==> config.mk <==
export PLATFORM = ihp-sg13g2
export DESIGN_NAME = cross_bar_slave_resp
export DESIGN_NICKNAME = d
export VERILOG_FILES = /design/src/rtl/cross_bar_pkg.sv /design/src/rtl/cross_bar_lfsr8.sv /design/src/rtl/cross_bar_slave_resp.sv
export SDC_FILE = /design/constraint.sdc
export NUM_CORES = 1
export LEC_CHECK = 0
export BUFFER_PORTS_ARGS = -buffer_cell sg13g2_buf_2
export CORE_AREA = 17 17 436 230
export CTS_BUF_LIST = sg13g2_buf_4
export DETAILED_ROUTE_END_ITERATION = 10
export DIE_AREA = 0 0 453 247
export HOLD_SLACK_MARGIN = 0.02
export PLACE_DENSITY = 0.94
export REMOVE_ABC_BUFFERS = 1
export SYNTH_ARGS = -nofsm -noshare
export SYNTH_HDL_FRONTEND = slang
export SYNTH_SLANG_ARGS = --single-unit
==> constraint.sdc <==
create_clock -name clk -period 27.7 [get_ports clk]
set_clock_uncertainty 0.2 [all_clocks]
set_input_delay 6.925 -clock clk [delete_from_list [all_inputs] [get_ports clk]]
set_output_delay 6.925 -clock clk [all_outputs]
set_load 0.01 [all_outputs]
==> src/rtl/cross_bar_pkg.sv <==
// Shared crossbar types: address/data words, command encoding, slave responder state.
package cross_bar_pkg;
  localparam int ADDR_W = 32;
  localparam int DATA_W = 32;
  // Wide enough for WAIT_CYC=15 plus the random extra wait of up to 3
  localparam int WCNT_W = 5;

  typedef logic [ADDR_W-1:0] addr_t;
  typedef logic [DATA_W-1:0] data_t;

  localparam logic CMD_READ  = 1'b0;
  localparam logic CMD_WRITE = 1'b1;

  typedef enum logic [1:0] {RS_IDLE, RS_WAIT, RS_ACK} resp_state_t;
endpackage

==> src/rtl/cross_bar_lfsr8.sv <==
// 8-bit Fibonacci LFSR (x^8+x^6+x^5+x^4+1), seed 8'hA5, steps once per adv.
module cross_bar_lfsr8 (
  input  logic       clk,
  input  logic       areset,
  input  logic       adv,
  output logic [7:0] q
);
  always_ff @(posedge clk or posedge areset) begin
    if (areset)   q <= 8'hA5;
    else if (adv) q <= {q[6:0], q[7] ^ q[5] ^ q[4] ^ q[3]};
  end
endmodule

==> src/rtl/cross_bar_slave_resp.sv <==
// Register-file responder for one crossbar slave port: IDLE -> WAIT -> ACK.
// Define CROSS_BAR_SLAVE_RAND_WAIT_EN to add 0..3 LFSR-driven extra wait states.
module cross_bar_slave_resp
  import cross_bar_pkg::*;
#(
  parameter int DEPTH    = 16,
  parameter int WAIT_CYC = 1,
  parameter int CNT_W    = 16
) (
  input  logic             clk,
  input  logic             areset,
  input  logic             slave_req,
  input  addr_t            slave_addr,
  input  logic             slave_cmd,
  input  data_t            slave_wdata,
  output logic             slave_ack,
  output data_t            slave_rdata,
  output logic [CNT_W-1:0] txn_cnt
);
  localparam int IDX_W = $clog2(DEPTH);

  resp_state_t       state, nxt;
  logic [WCNT_W-1:0] wcnt, wait_ld;
  logic [IDX_W-1:0]  cap_idx, acc_idx;
  logic              cap_cmd, acc_cmd, accept;
  data_t             cap_wdata;
  data_t             mem [DEPTH];

  // Upper address bits are decoded by the crossbar, not here
  logic unused_addr_hi;
  assign unused_addr_hi = ^slave_addr[ADDR_W-1:IDX_W];

  assign accept = (state == RS_IDLE) && slave_req;

`ifdef CROSS_BAR_SLAVE_RAND_WAIT_EN
  logic [7:0] lfsr_q;
  logic       unused_lfsr_hi;
  cross_bar_lfsr8 u_lfsr (.clk(clk), .areset(areset), .adv(accept), .q(lfsr_q));
  assign unused_lfsr_hi = ^lfsr_q[7:2];
  assign wait_ld = WCNT_W'(WAIT_CYC) + {{(WCNT_W-2){1'b0}}, lfsr_q[1:0]};
`else
  assign wait_ld = WCNT_W'(WAIT_CYC);
`endif

  // With zero wait the read happens on the capture edge, so bypass the capture regs
  assign acc_idx = accept ? slave_addr[IDX_W-1:0] : cap_idx;
  assign acc_cmd = accept ? slave_cmd : cap_cmd;

  always_comb begin
    nxt = state;
    case (state)
      RS_IDLE: if (slave_req) nxt = (wait_ld == '0) ? RS_ACK : RS_WAIT;
      RS_WAIT: if (wcnt == WCNT_W'(1)) nxt = RS_ACK;
      RS_ACK:  nxt = RS_IDLE;
      default: nxt = RS_IDLE;
    endcase
  end

  assign slave_ack = (state == RS_ACK);

  always_ff @(posedge clk or posedge areset) begin
    if (areset) begin
      state       <= RS_IDLE;
      wcnt        <= '0;
      cap_idx     <= '0;
      cap_cmd     <= CMD_READ;
      cap_wdata   <= '0;
      slave_rdata <= '0;
      txn_cnt     <= '0;
    end else begin
      state <= nxt;
      if (accept) begin
        cap_idx   <= slave_addr[IDX_W-1:0];
        cap_cmd   <= slave_cmd;
        cap_wdata <= slave_wdata;
        wcnt      <= wait_ld;
      end else if (state == RS_WAIT) begin
        wcnt <= wcnt - WCNT_W'(1);
      end
      if (nxt == RS_ACK && acc_cmd == CMD_READ) slave_rdata <= mem[acc_idx];
      if (state == RS_ACK) txn_cnt <= txn_cnt + CNT_W'(1);
    end
  end

  // Writes commit as the ACK cycle ends, so an abandoned transaction never lands
  always_ff @(posedge clk or posedge areset) begin
    if (areset) begin
      for (int i = 0; i < DEPTH; i++) mem[i] <= '0;
    end else if (state == RS_ACK && cap_cmd == CMD_WRITE) begin
      mem[cap_idx] <= cap_wdata;
    end
  end
endmodule

---- Word-level counts from Yosys, hierarchy flattened ----
Index checks and enable logic that the tools add are counted.
Widths: inputs -> output; s select.
operators by class
  add/sub/neg operators ................... 2
  $mul .................................... 0
  div/mod/pow operators ................... 0
  magnitude comparators ................... 3
  equality and inequality tests ........... 4
  shifts and indexed selects .............. 0
  muxes and demuxes ....................... 13
  bitwise gates (word level) .............. 3
  reductions and logical operators ........ 6
operators by type and width
  kind                   number
  $bwmux 512             1
  $bmux 32 s4            1
  $demux 32 s4           1
  $mux 32                3
  $add 16x1->16 const B  1
  $ge 5x5->1 const B     2
  $mux 5                 2
  $not 4->5              2
  $eq 5x1->1 const B     1
  $lt 5x1->1 const B     1
  $sub 5x1->5 const B    1
  $eq 2x2->1 const B     2
  $logic_and 1x1->1      4
  $mux 2                 2
  $mux 4                 1
  $pmux 2 s2             1
  $eq 2x1->1 const B     1
  $logic_not 2->1        1
  $reduce_bool 2->1      1
  $mux 1                 1
  $not 1->1              1
storage, ports and cells
  register bits after elaboration ......... 604
  latch bits .............................. 0
  memory bits (writable) .................. 0
  memory bits (read-only) ................. 0
  input port bits ......................... 68
  output and inout bits ................... 49
  logic and storage cells ................. 54
  memories kept ........................... 0

---- Longest topological paths before layout ----
Gate-level depths: netlist (run 1).
  depth after elaboration ................. 7
  depth in mapped cells ................... 12
  depth with buffers taken out ............ 7

---- Least setup slack after synthesis (run 1) ----
No wires, ideal clock.
  path kind ............................... input-to-reg
  start point ............................. in slave_req
  end point ............................... reg slave_rdata[10]
  setup time .............................. 0.119 ns
  data arrival time ....................... 7.931 ns
  data required time ...................... 27.381 ns
  path slack .............................. 19.450 ns
  stages on the path ...................... 10
  buffers on the path ..................... 4
  cells stage by stage .................... buf_2 and2_1 and2_1 buf_2 nor2_2 buf_8 buf_8 mux4_1 or2_1 a21o_1
on the way
  cells in the longest elaborated chain, start to end .. 6
  elaborated cells on any way between the ends .. 12
  classes of those cells .................. eq/ne: 1; mux: 7; bitwise: 2; reduce/logical: 2
RTL lines
  what                                         line                        source
  start, declared                              cross_bar_slave_resp.sv:12  input logic slave_req,
  $logic_and 1x1->1                            cross_bar_slave_resp.sv:33  assign accept = (state == RS_IDLE) && slave_req;
  $mux 4                                       -
  $not 4->5 (not written as such)              cross_bar_slave_resp.sv:80  if (nxt == RS_ACK && acc_cmd == CMD_READ) slave_rdata <= mem[acc_idx];
  $bmux 32 s4                                  cross_bar_slave_resp.sv:80
  $mux 32 (not written as such) (2 in series)  cross_bar_slave_resp.sv:80
  end signal, assigned                         cross_bar_slave_resp.sv:80
  end, declared                                cross_bar_slave_resp.sv:17  output data_t slave_rdata,
Parallel ways exist; a longest one is shown, timed or not. The select of a mux whose other input is x is not followed.
A chain may end at the register's enable or synchronous reset.

---- Final worst setup path (run 1) ----
  start point ............................. in slave_addr[0]
  end point ............................... reg slave_rdata[12]
on the way
  cells in the longest elaborated chain, start to end .. 5
RTL lines
  what                                         line                        source
  start, declared                              cross_bar_slave_resp.sv:13  input addr_t slave_addr,
  $mux 4                                       -
  $not 4->5 (not written as such)              cross_bar_slave_resp.sv:80
  $bmux 32 s4                                  cross_bar_slave_resp.sv:80
  $mux 32 (not written as such) (2 in series)  cross_bar_slave_resp.sv:80
Every way passes these cells. The select of a mux whose other input is x is not followed.

==> results of run 1 <==
==> through the flow <==
step / power [mW] / instances
6_report: 2.453 / 2845
3_5_place_dp: 2.068 / 2672
5_1_grt: 2.524 / 2845
3_3_place_gp: 2.037 / 2672
2_1_floorplan: 1.959 / 2184
4_1_cts: 2.429 / 2845
==> how the worst max path moves through the flow <==
stage / endpoint / slack (ps) / depth (start not counted)
final: slave_rdata[12]$_DFFE_PP0P_ / 18550 / 12
after detailed placement: slave_rdata[12]$_DFFE_PP0P_ / 18160 / 12
after global routing: slave_rdata[12]$_DFFE_PP0P_ / 18550 / 12
after floorplan: cap_cmd$_DFF_PP0_ / 10230 / 1
after global placement: slave_rdata[12]$_DFFE_PP0P_ / 18260 / 12
after CTS: slave_rdata[12]$_DFFE_PP0P_ / 18650 / 12
==> layout make-up <==
type                       count  area, um^2  share of cell area
clock buffer                 113        1640             0.02773
clock inverter                60       375.6            0.006349
sequential                   604       29590              0.5002
inverter                      12       70.76            0.001196
multi-input combinational   1568       23770              0.4019
timing repair buffer         488        3701             0.06257
==> state kept, by name, indices dropped and copies added (netlist names) <==
name / cells
cap_idx: 4
mem: 512
cap_wdata: 32
txn_cnt: 16
wcnt: 5
cap_cmd: 1
slave_rdata: 32
state: 2
==> cell families (layout without fill, tap and decap cells) <==
| family | count (synthesis) | count (layout) | synth area share |
|---|---|---|---|
| muxes | 893 | 893 | 0.2975 |
| DFF | 604 | 604 | 0.5220 |
| buffers and inverters | 298 | 673 | 0.05858 |
| AOI/OAI and AO/OA | 148 | 148 | 0.02906 |
| and+or+nand+nor | 511 | 511 | 0.08879 |
| xor gates and xnor gates | 16 | 16 | 0.004097 |
==> report_power, final <==
group	total [mW]	internal, mW	switching, mW
combinational	0.632	0.300	0.332
clock	0.373	0.159	0.213
sequential	1.45	1.37	0.0759
==> synthesized netlist by cell type <==
cell type,number,area share
buf_8,20,0.0083
nor4_1,1,0.00019
mux2_1,860,0.28
nand3b_1,117,0.026
nor2b_2,1,0.00022
buf_1,118,0.015
inv_1,11,0.0011
a221oi_1,34,0.0087
xnor2_1,12,0.0031
nor3_1,9,0.0014
nor2b_1,9,0.0014
and4_1,2,0.00051
nand4_1,66,0.013
buf_2,70,0.011
dfrbpq_1,604,0.52
xor2_1,4,0.0010
nand3_1,90,0.014
a22oi_1,5,0.00096
and3_1,2,0.00045
or2_1,32,0.0051
nor2_2,4,0.00077
buf_16,5,0.0040
nor2_1,21,0.0027
nand2b_1,45,0.0072
nand2_1,93,0.012
nor4_2,1,0.00038
mux4_1,33,0.022
a21oi_2,1,0.00026
buf_4,73,0.019
inv_4,1,0.00019
o21ai_1,43,0.0069
and2_1,15,0.0024
a21oi_1,36,0.0058
a21o_1,29,0.0065
nand2b_2,3,0.00077
==> routing by layer <==
metal / track usage / routed length (um)
Metal2: 0.3110 / 56050
Metal3: 0.2028 / 49420
Metal4: 0.008612 / 7813
Metal5: 0 / 193
==> results_dict.tcl, run 1 <==
set metrics [dict create \
    clock_latency_ps 490 \
    cts_resized 0 \
    wirelength_mm 113.5 \
    yosysSeqAreaShare 0.5220 \
    critPathMostFrequentCell "buf_1" \
    cts_sinks 604 \
    period_share 0.3305 \
    setup_viol 0 \
    portBuffers 88 \
    synth_seq_cells 604 \
    final_area_mm2 0.05915 \
    areaGrowthSynthToFinish_pct 4.353 \
    hold_class "register to register" \
    cp_top_family "buffers and inverters" \
    core-area_mm2 0.08702 \
    postCtsSetupBuffers 0 \
    r2r_end "mem[249]$_DFFE_PP0P_" \
    tap-cell-count 0 \
    grt_pass1_vias 21913 \
    setup-tns-final_ps 0 \
    grt_setup_unrepaired "false" \
    first_iter_violations 1774 \
    peakVddDrop_uv 543.4 \
    clk_pin_slew_worst_paths_ps 60 \
    hold_path_depth 1 \
    r2r_start "cap_idx[2]$_DFF_PP0_" \
    worstPathCellList "buf_2 > buf_1 > buf_1 > buf_1 > buf_1 > buf_1 > mux2_1 > nand3_1 > nand4_1 > mux2_1 > mux2_1 > a21o_1" \
    synth_area_mm2 0.05668 \
    numCtsBuffers 108 \
    drv_fanout 1 \
    cp.arrival_ps 9320 \
    fin_util 0.6798 \
    end_kind "register" \
    chipWidth_um 453 \
    wire_per_inst_um 39.89 \
    min_period_ps 9154 \
    yosys.cell_types.count 35 \
    final_common_cell "mux2_1" \
    gp_congestion 0.4722 \
    nFillCells 3383 \
    reg2reg_slack_ps 24370 \
    worstMarginPinSlew_ps 1046 \
    antenna_left 0 \
    cellPowerDensity_mw_per_mm2 41.47 \
    max_cap_violations 0 \
    final_cell_mix "mux2_1 (860), dfrbpq_1 (604), buf_1 (400)" \
    hold_ws_ps 90.75 \
    critical_path.max_fanout 8 \
    worstSetupStartpoint "slave_addr[0]" \
    grtUsageTotal 0.1279 \
    fmax_ghz 0.1092 \
    placed_cell_area_mm2 0.05714 \
    setup_slack_ps 18550 \
    grt_pass1_wl_mm 171.2 \
    grt_max_degree 17 \
    yosys_warnings 1 \
    finalHoldViolCount 0 \
    hold_path.startpoint "txn_cnt[15]$_DFFE_PP0P_" \
    status "finished with violations" \
    required_ps 27860 \
    dp_hpwl_mm 79.82 \
    ctsLongestPathBuffers 3 \
    gr-total-overflow 0 \
    preCtsSetupSlack_ps 18160 \
    antenna_cells 0 \
    avgViaCountPerCell 7.649 \
    num_io_pins 117 \
    dr.pass1.iters 5 \
    cts_max_level 4 \
    drive_gt1_frac 0.08190 \
    violations "max-fanout violations" \
    slew_headroom 0.5829 \
    cts_tree "done" \
    cts-hold-fix-buffers 0 \
    vias 21762 \
    startpoint_type "input port" \
    path_class "input port to register" \
    power_leakage_nw 2188 \
    slowest_stage "buf_1" \
    drv_slew 0 \
    slowest_delay_ps 290 \
    path_buf_inv 6 \
    die_area_mm2 0.1119 \
    num-nets-final 2850 \
    min_to "txn_cnt[15]$_DFFE_PP0P_" \
    initial_utilization 0.6514 \
    cts_root_buf "buf_4" \
    rows 55 \
    reg2regPathDepth 7 \
    die_h_um 247 \
    drc 0 \
    syn_avg_cell_area_um2 22.95 \
    antenna_found_initial 0 \
    synthCells 2470 \
]
Power figures use the tool's default switching activity.
==> inputs of run 2 (changes only) <==
--- a/config.mk
+++ b/config.mk
@@ -5,13 +5,14 @@
 export SDC_FILE = /design/constraint.sdc
 export NUM_CORES = 1
 export LEC_CHECK = 0
+export ABC_AREA = 1
 export BUFFER_PORTS_ARGS = -buffer_cell sg13g2_buf_2
-export CORE_AREA = 17 17 436 230
+export CORE_AREA = 17 17 437 231
 export CTS_BUF_LIST = sg13g2_buf_4
 export DETAILED_ROUTE_END_ITERATION = 10
-export DIE_AREA = 0 0 453 247
+export DIE_AREA = 0 0 454 248
 export HOLD_SLACK_MARGIN = 0.02
-export PLACE_DENSITY = 0.94
+export PLACE_DENSITY = 0.91
 export REMOVE_ABC_BUFFERS = 1
 export SYNTH_ARGS = -nofsm -noshare
 export SYNTH_HDL_FRONTEND = slang
==> constraint.sdc (replaced) <==
create_clock -name clk -period 8.65 [get_ports clk]
set_clock_uncertainty 0.2 [all_clocks]
set_input_delay 2.1625 -clock clk [delete_from_list [all_inputs] [get_ports clk]]
set_output_delay 2.1625 -clock clk [all_outputs]
set_load 0.01 [all_outputs]
==> run 2 against run 1 <==
Compared with the run above:
- the run still ends with max-fanout violations unresolved
- synthesized area shrank 4.0%
- power grew to 3.6 times the previous value
- routed wire length shrank 7.1%
- sequential share of layout area grew 2.4 points
- global-route usage shrank 0.99 points
- die area grew 0.63%
- largest cell class unchanged
==> results_dict.tcl, run 2 <==
set metrics [dict create \
    yosys.cell_types.count 28 \
    reg_top3 "mem (512), cap_wdata (32), slave_rdata (32)" \
    fmax_ghz 0.2268 \
    period_share 0.5096 \
    yosysTopAreaCell "dfrbpq_1" \
    peakVddDrop_uv 4723 \
    synth_top_area_frac 0.5439 \
    cts_resized 0 \
    synth_seq_cells 604 \
    yosys_warnings 1 \
    worstPathCellList "buf_2 > nand2_2 > buf_1 > buf_1 > o21ai_1 > buf_1 > buf_1 > buf_1 > buf_1 > nand3_1 > nand3_1 > nand3_1 > nand2_1 > nand2_2 > nand2_2" \
    cp.depth 15 \
    synth-compound-area-share 0.09295 \
    route.metal4.wl_mm 4.757 \
    finalPower_mw 8.878 \
    clock_latency_ps 500 \
    grt_max_degree 17 \
    setup-tns-final_ps 0 \
    core-area_mm2 0.08880 \
    cts_tree "done" \
    nFillCells 4281 \
    grt_pass1_wl_mm 164.1 \
    clk_pin_slew_worst_paths_ps 50 \
    cp-endpoint "slave_rdata[27]$_DFFE_PP0P_" \
    synth-xor-area-share 0.003735 \
    final_area_mm2 0.05639 \
    path_buf_inv 7 \
    ctsLongestPathBuffers 3 \
    placed_cell_area_mm2 0.05440 \
    wirelength_metal2_mm 50.36 \
    end_kind "register" \
    final_cell_count_no_fill 3787 \
    wirelength_mm 105.5 \
    tap-cell-count 0 \
    die_area_mm2 0.1126 \
    worstSetupStartpoint "slave_req" \
    areaGrowthSynthToFinish_pct 3.648 \
    numCtsBuffers 106 \
    startpoint_type "input port" \
    reg2regPathDepth 15 \
    hold_path_depth 1 \
    drc 0 \
    chipWidth_um 454 \
    synth_area_mm2 0.05440 \
    grtUsageTotal 0.1180 \
    min_period_ps 4408 \
    num-nets-final 3792 \
    critical_path.max_fanout 8 \
    slowest_delay_ps 390 \
    critPathMostFrequentCell "buf_1" \
    slew_headroom 0.7795 \
    worstMarginPinSlew_ps 552.9 \
    path_class "input port to register" \
    max_cap_violations 0 \
    multi_input_area_mm2 0.01979 \
    metal3_length_mm 50.32 \
    slowest_stage "o21ai_1" \
    synth_simple_gate_area_frac 0.2670 \
    avgViaCountPerCell 6.433 \
    grt_pass1_vias 24226 \
    final_cell_mix "nand2_1 (781), dfrbpq_1 (604), o21ai_1 (517)" \
    ys_top_cells_by_count "nand2_1 (781), dfrbpq_1 (604), o21ai_1 (517)" \
    drive_gt1_frac 0.08476 \
    synthTopCellsByArea "dfrbpq_1 (54%), nand2_1 (10%), o21ai_1 (8.6%)" \
    cp_top_family "buffers and inverters" \
    antenna_left 0 \
    dr.pass1.iters 5 \
    portBuffers 88 \
    hold_class "register to register" \
    die_h_um 248 \
    grt_setup_unrepaired "false" \
    cp.arrival_ps 4590 \
    vias 24362 \
    final_common_cell "nand2_1" \
    status "finished with violations" \
    first_iter_violations 1520 \
    syn_avg_cell_area_um2 16.38 \
    setup_viol 0 \
    synthMostInstantiatedCell "nand2_1" \
    reg2reg_slack_ps 5680 \
    gp_congestion 0.4583 \
    gr-total-overflow 0 \
    drv_slew 0 \
    synth_comb_area_leader "simple AND/OR/NAND/NOR gates" \
    cts-hold-fix-buffers 0 \
    required_ps 8830 \
    r2r_start "state[0]$_DFF_PP0_" \
    num_io_pins 117 \
    finalHoldViolCount 0 \
    largest-register "mem" \
    cts_root_buf "buf_4" \
    ys.flop_type "dfrbpq_1" \
    antenna_cells 0 \
    violations "max-fanout violations" \
    yosysSeqAreaShare 0.5439 \
    cts_sinks 604 \
    postCtsSetupBuffers 0 \
    drv_fanout 1 \
    antenna_found_initial 1 \
    synthCells 3321 \
    dp_hpwl_mm 78.99 \
    initial_utilization 0.6126 \
    rows 56 \
    synthMuxAreaShare 0 \
    largest_reg_flops 512 \
    wire_per_inst_um 27.85 \
    place_inst 3616 \
    seqCellArea_mm2 0.02959 \
    cts_max_level 4 \
    power_leakage_nw 2338 \
    r2r_end "slave_rdata[27]$_DFFE_PP0P_" \
    cellPowerDensity_mw_per_mm2 157.4 \
    fin_util 0.6350 \
]
==> run 2: cell types whose count changed in the layout (fill, tap and decap cells not counted), sizes merged, moves of 117 or more <==
cell and delta:
nand3b -117, nand3 +397, nand2 +776, nand2b +272, mux2 -860, o21ai +474
==> run 2: per-stage QoR <==
stage | worst slack (ps) | hold slack (ps)
floorplan | -4053 | 65.68
global placement | 3844 | 68.36
detailed placement | 3795 | 74.36
CTS | 4342 | 87.82
global route | 4130 | 99.73
finish | 4242 | 82.74
==> run 2: worst min-delay path by stage <==
stage / startpoint / endpoint / slack, ps
6_report: txn_cnt[15]$_DFFE_PP0P_ / txn_cnt[15]$_DFFE_PP0P_ / 80
2_1_floorplan: mem[0]$_DFFE_PP0P_ / mem[0]$_DFFE_PP0P_ / 70
3_3_place_gp: txn_cnt[15]$_DFFE_PP0P_ / txn_cnt[15]$_DFFE_PP0P_ / 70
4_1_cts: txn_cnt[15]$_DFFE_PP0P_ / txn_cnt[15]$_DFFE_PP0P_ / 90
5_1_grt: txn_cnt[10]$_DFFE_PP0P_ / txn_cnt[10]$_DFFE_PP0P_ / 100
3_5_place_dp: txn_cnt[15]$_DFFE_PP0P_ / txn_cnt[15]$_DFFE_PP0P_ / 70
==> run 2: cell families (layout without fill, tap and decap cells) <==
group                     Yosys count  in the layout
AOI/OAI and AO/OA                 556            556
xor gates and xnor gates           14             14
buffers and inverters             405            871
DFF                               604            604
and+or+nand+nor                  1742           1742
==> run 2: where the power goes <==
| group | total, mW | switching [mW] | internal [mW] |
|---|---|---|---|
| logic | 2.69 | 1.73 | 0.956 |
| clock network | 1.18 | 0.678 | 0.505 |
| registers | 5.01 | 0.234 | 4.77 |
==> run 2: per-layer routing <==
layer	part of all wire	vias to the layer above	global-route usage
Metal1	-	12200	-
Metal4	0.045	8	0.002964
Metal2	0.48	11311	0.2729
Metal5	0.00044	-	0
Metal3	0.48	843	0.2034
==> run 2: layout make-up <==
type,count,share of cell area
Sequential cell,604,0.5247
Multi-Input combinational cell,2312,0.3509
Timing Repair Buffer,576,0.07697
Clock buffer,113,0.02909
Inverter,124,0.01213
Clock inverter,58,0.006210
==> inputs of run 3 (changes only) <==
--- a/config.mk
+++ b/config.mk
@@ -5,14 +5,14 @@
 export SDC_FILE = /design/constraint.sdc
 export NUM_CORES = 1
 export LEC_CHECK = 0
-export ABC_AREA = 1
+export ABC_AREA = 0
 export BUFFER_PORTS_ARGS = -buffer_cell sg13g2_buf_2
-export CORE_AREA = 17 17 437 231
+export CORE_AREA = 17 17 464 244
 export CTS_BUF_LIST = sg13g2_buf_4
 export DETAILED_ROUTE_END_ITERATION = 10
-export DIE_AREA = 0 0 454 248
+export DIE_AREA = 0 0 481 261
 export HOLD_SLACK_MARGIN = 0.02
-export PLACE_DENSITY = 0.91
+export PLACE_DENSITY = 0.88
 export REMOVE_ABC_BUFFERS = 1
 export SYNTH_ARGS = -nofsm -noshare
 export SYNTH_HDL_FRONTEND = slang
==> constraint.sdc (replaced) <==
create_clock -name clk -period 3.6 [get_ports clk]
set_clock_uncertainty 0.2 [all_clocks]
set_input_delay 0.9 -clock clk [delete_from_list [all_inputs] [get_ports clk]]
set_output_delay 0.9 -clock clk [all_outputs]
set_load 0.01 [all_outputs]
==> run 3 against run 2 <==
Compared with the run above:
- the flow still finishes with violations (max-fanout violations)
- sequential share of layout area shrank 2.7 points
- setup slack lost 3500 ps
- routed wire length grew 2.1%
- sequential cell count is the same
- cell area grew 5.5%
- register-to-register slack lost 5000 ps
- via count shrank 15%
- combinational power grew 79%
- power grew 110%
- sequential power grew 120%
- die area grew 12%
- critical path type is now register to register
- largest power group unchanged
==> results_dict.tcl, run 3 (synthesis results as in run 1) <==
set metrics [dict create \
    final_cell_mix "mux2_1 (860), dfrbpq_1 (604), buf_1 (381)" \
    chipWidth_um 481 \
    finalPower_mw 18.75 \
    dp_hpwl_mm 79.53 \
    drv_slew 0 \
    status "finished with violations" \
    wire_per_inst_um 37.57 \
    clockPowerShare 0.151 \
    cp_top_family "simple AND/OR/NAND/NOR gates" \
    largest-register "mem" \
    cts_tree "done" \
    min_to "txn_cnt[11]$_DFFE_PP0P_" \
    clock_latency_ps 490 \
    die_area_mm2 0.1255 \
    antenna_cells 0 \
    cts_sinks 604 \
    wirelength_mm 107.7 \
    violations "max-fanout violations" \
    gp_congestion 0.4492 \
    finalHoldViolCount 0 \
    worstPathCellList "buf_1 > nor2b_1 > nand3_1 > nor3_1 > buf_1 > mux2_1" \
    hold_ws_ps 92.70 \
    num_io_pins 117 \
    antenna_found_initial 0 \
    tap-cell-count 0 \
    grt_pass1_vias 21760 \
    min_period_ps 2880 \
    setup_slack_ps 720.3 \
    reg2reg_slack_ps 720 \
    core-area_mm2 0.09956 \
    cp.depth 6 \
    drc 0 \
    r2r_start "cap_idx[3]$_DFF_PP0_" \
    largest_reg_flops 512 \
    fin_util 0.5973 \
    initial_utilization 0.5694 \
    period_share 0.7999 \
    max_cap_violations 0 \
    final_common_cell "mux2_1" \
    postCtsSetupBuffers 0 \
    num-nets-final 2881 \
    path_buf_inv 2 \
    power_leakage_nw 2909 \
    grt_max_degree 17 \
    dr.pass1.iters 5 \
    hold_path.startpoint "txn_cnt[11]$_DFFE_PP0P_" \
    numCtsBuffers 113 \
    grtUsageTotal 0.1085 \
    cts-hold-fix-buffers 0 \
    cts_resized 0 \
    seqPwrFrac 0.593 \
    intPower_mw 14.14 \
    cts_root_buf "buf_4" \
    metal3_length_mm 49.71 \
    worstMarginPinSlew_ps 931.3 \
    r2r_end "mem[241]$_DFFE_PP0P_" \
    rows 59 \
    grt_setup_unrepaired "false" \
    hold_path_depth 1 \
    route.metal4.wl_mm 3.487 \
    startpoint_type "register" \
    antenna_left 0 \
    preCtsSetupSlack_ps 399.5 \
    setup_viol 0 \
    gr-total-overflow 0 \
    portBuffers 88 \
    cp.arrival_ps 3050 \
    slowest_stage "nor3_1" \
    critPathMostFrequentCell "buf_1" \
    required_ps 3770 \
    final_area_mm2 0.05947 \
    switching_share 0.2458 \
    slew_headroom 0.6286 \
    slowest_delay_ps 780 \
    grt_pass1_wl_mm 164.0 \
    path_class "register to register" \
    placed_cell_area_mm2 0.05749 \
    reg2regPathDepth 6 \
    areaGrowthSynthToFinish_pct 4.910 \
    hold_class "register to register" \
    end_kind "register" \
    drive_gt1_frac 0.09560 \
    clk_pin_slew_worst_paths_ps 50 \
    drv_fanout 1 \
    first_iter_violations 1242 \
    p_sw_mw 4.610 \
    cts_max_level 4 \
    die_h_um 261 \
    fmax_ghz 0.3473 \
    avgViaCountPerCell 7.208 \
    cellPowerDensity_mw_per_mm2 315.3 \
    wirelength_metal2_mm 54.47 \
    vias 20659 \
    critical_path.max_fanout 8 \
    pwr-share-comb 0.256 \
    ctsLongestPathBuffers 3 \
    reg_top3 "mem (512), cap_wdata (32), slave_rdata (32)" \
    peakVddDrop_uv 6257 \
]
run 3: cell count changes in the layout (fill, tap and decap cells not counted), sizes merged, moves of 34 or more:
cell,before,now
buf,689,627
nand2,869,93
inv,182,67
nand3b,0,117
nand2b,320,48
nand3,487,90
nand4,0,66
mux2,0,860
o21ai,517,43
a221oi,0,34
run 3: worst max path at each step:
stage                                    start                          end  slack (ps)
after floorplan                         areset            cap_cmd$_DFF_PP0_       -7840
after global placement           slave_addr[2]  slave_rdata[18]$_DFFE_PP0P_         460
after detailed placement         slave_addr[2]  slave_rdata[25]$_DFFE_PP0P_         400
after CTS                 cap_idx[3]$_DFF_PP0_         mem[241]$_DFFE_PP0P_         860
after global routing      cap_idx[3]$_DFF_PP0_         mem[241]$_DFFE_PP0P_         680
final                     cap_idx[3]$_DFF_PP0_         mem[241]$_DFFE_PP0P_         720
run 3: layer usage:
layer,share of wire,GRT usage
Metal4,0.032,0.0005612
Metal2,0.51,0.2559
Metal3,0.46,0.1838
Metal5,0.000046,0
run 3: through the flow:
| stage | setup TNS (ps) | std cells |
|---|---|---|
| global route | 0 | 2866 |
| finish | 0 | 2866 |
| floorplan | -5009210 | 2184 |
| CTS | 0 | 2866 |
| global placement | 0 | 2698 |
| detailed placement | 0 | 2698 |
run 3: power groups by stage:
stage / logic, mW / clock network (mW) / registers, mW
2_1_floorplan: 3.29 / 0 / 11.8
3_3_place_gp: 4.58 / 0 / 11.2
3_5_place_dp: 4.71 / 0 / 11.2
4_1_cts: 4.73 / 2.79 / 11.1
5_1_grt: 5.11 / 3.06 / 11.2
6_report: 4.81 / 2.82 / 11.1
run 3: area by class of cell:
class | count | area [um^2]
repair buffers | 514 | 4055
flip-flops and latches | 604 | 29590
fillers | 4552 | 40090
multi-input cells | 1568 | 23770
clock buffers | 113 | 1640
inverters | 12 | 70.76
clock inverters | 55 | 337.5
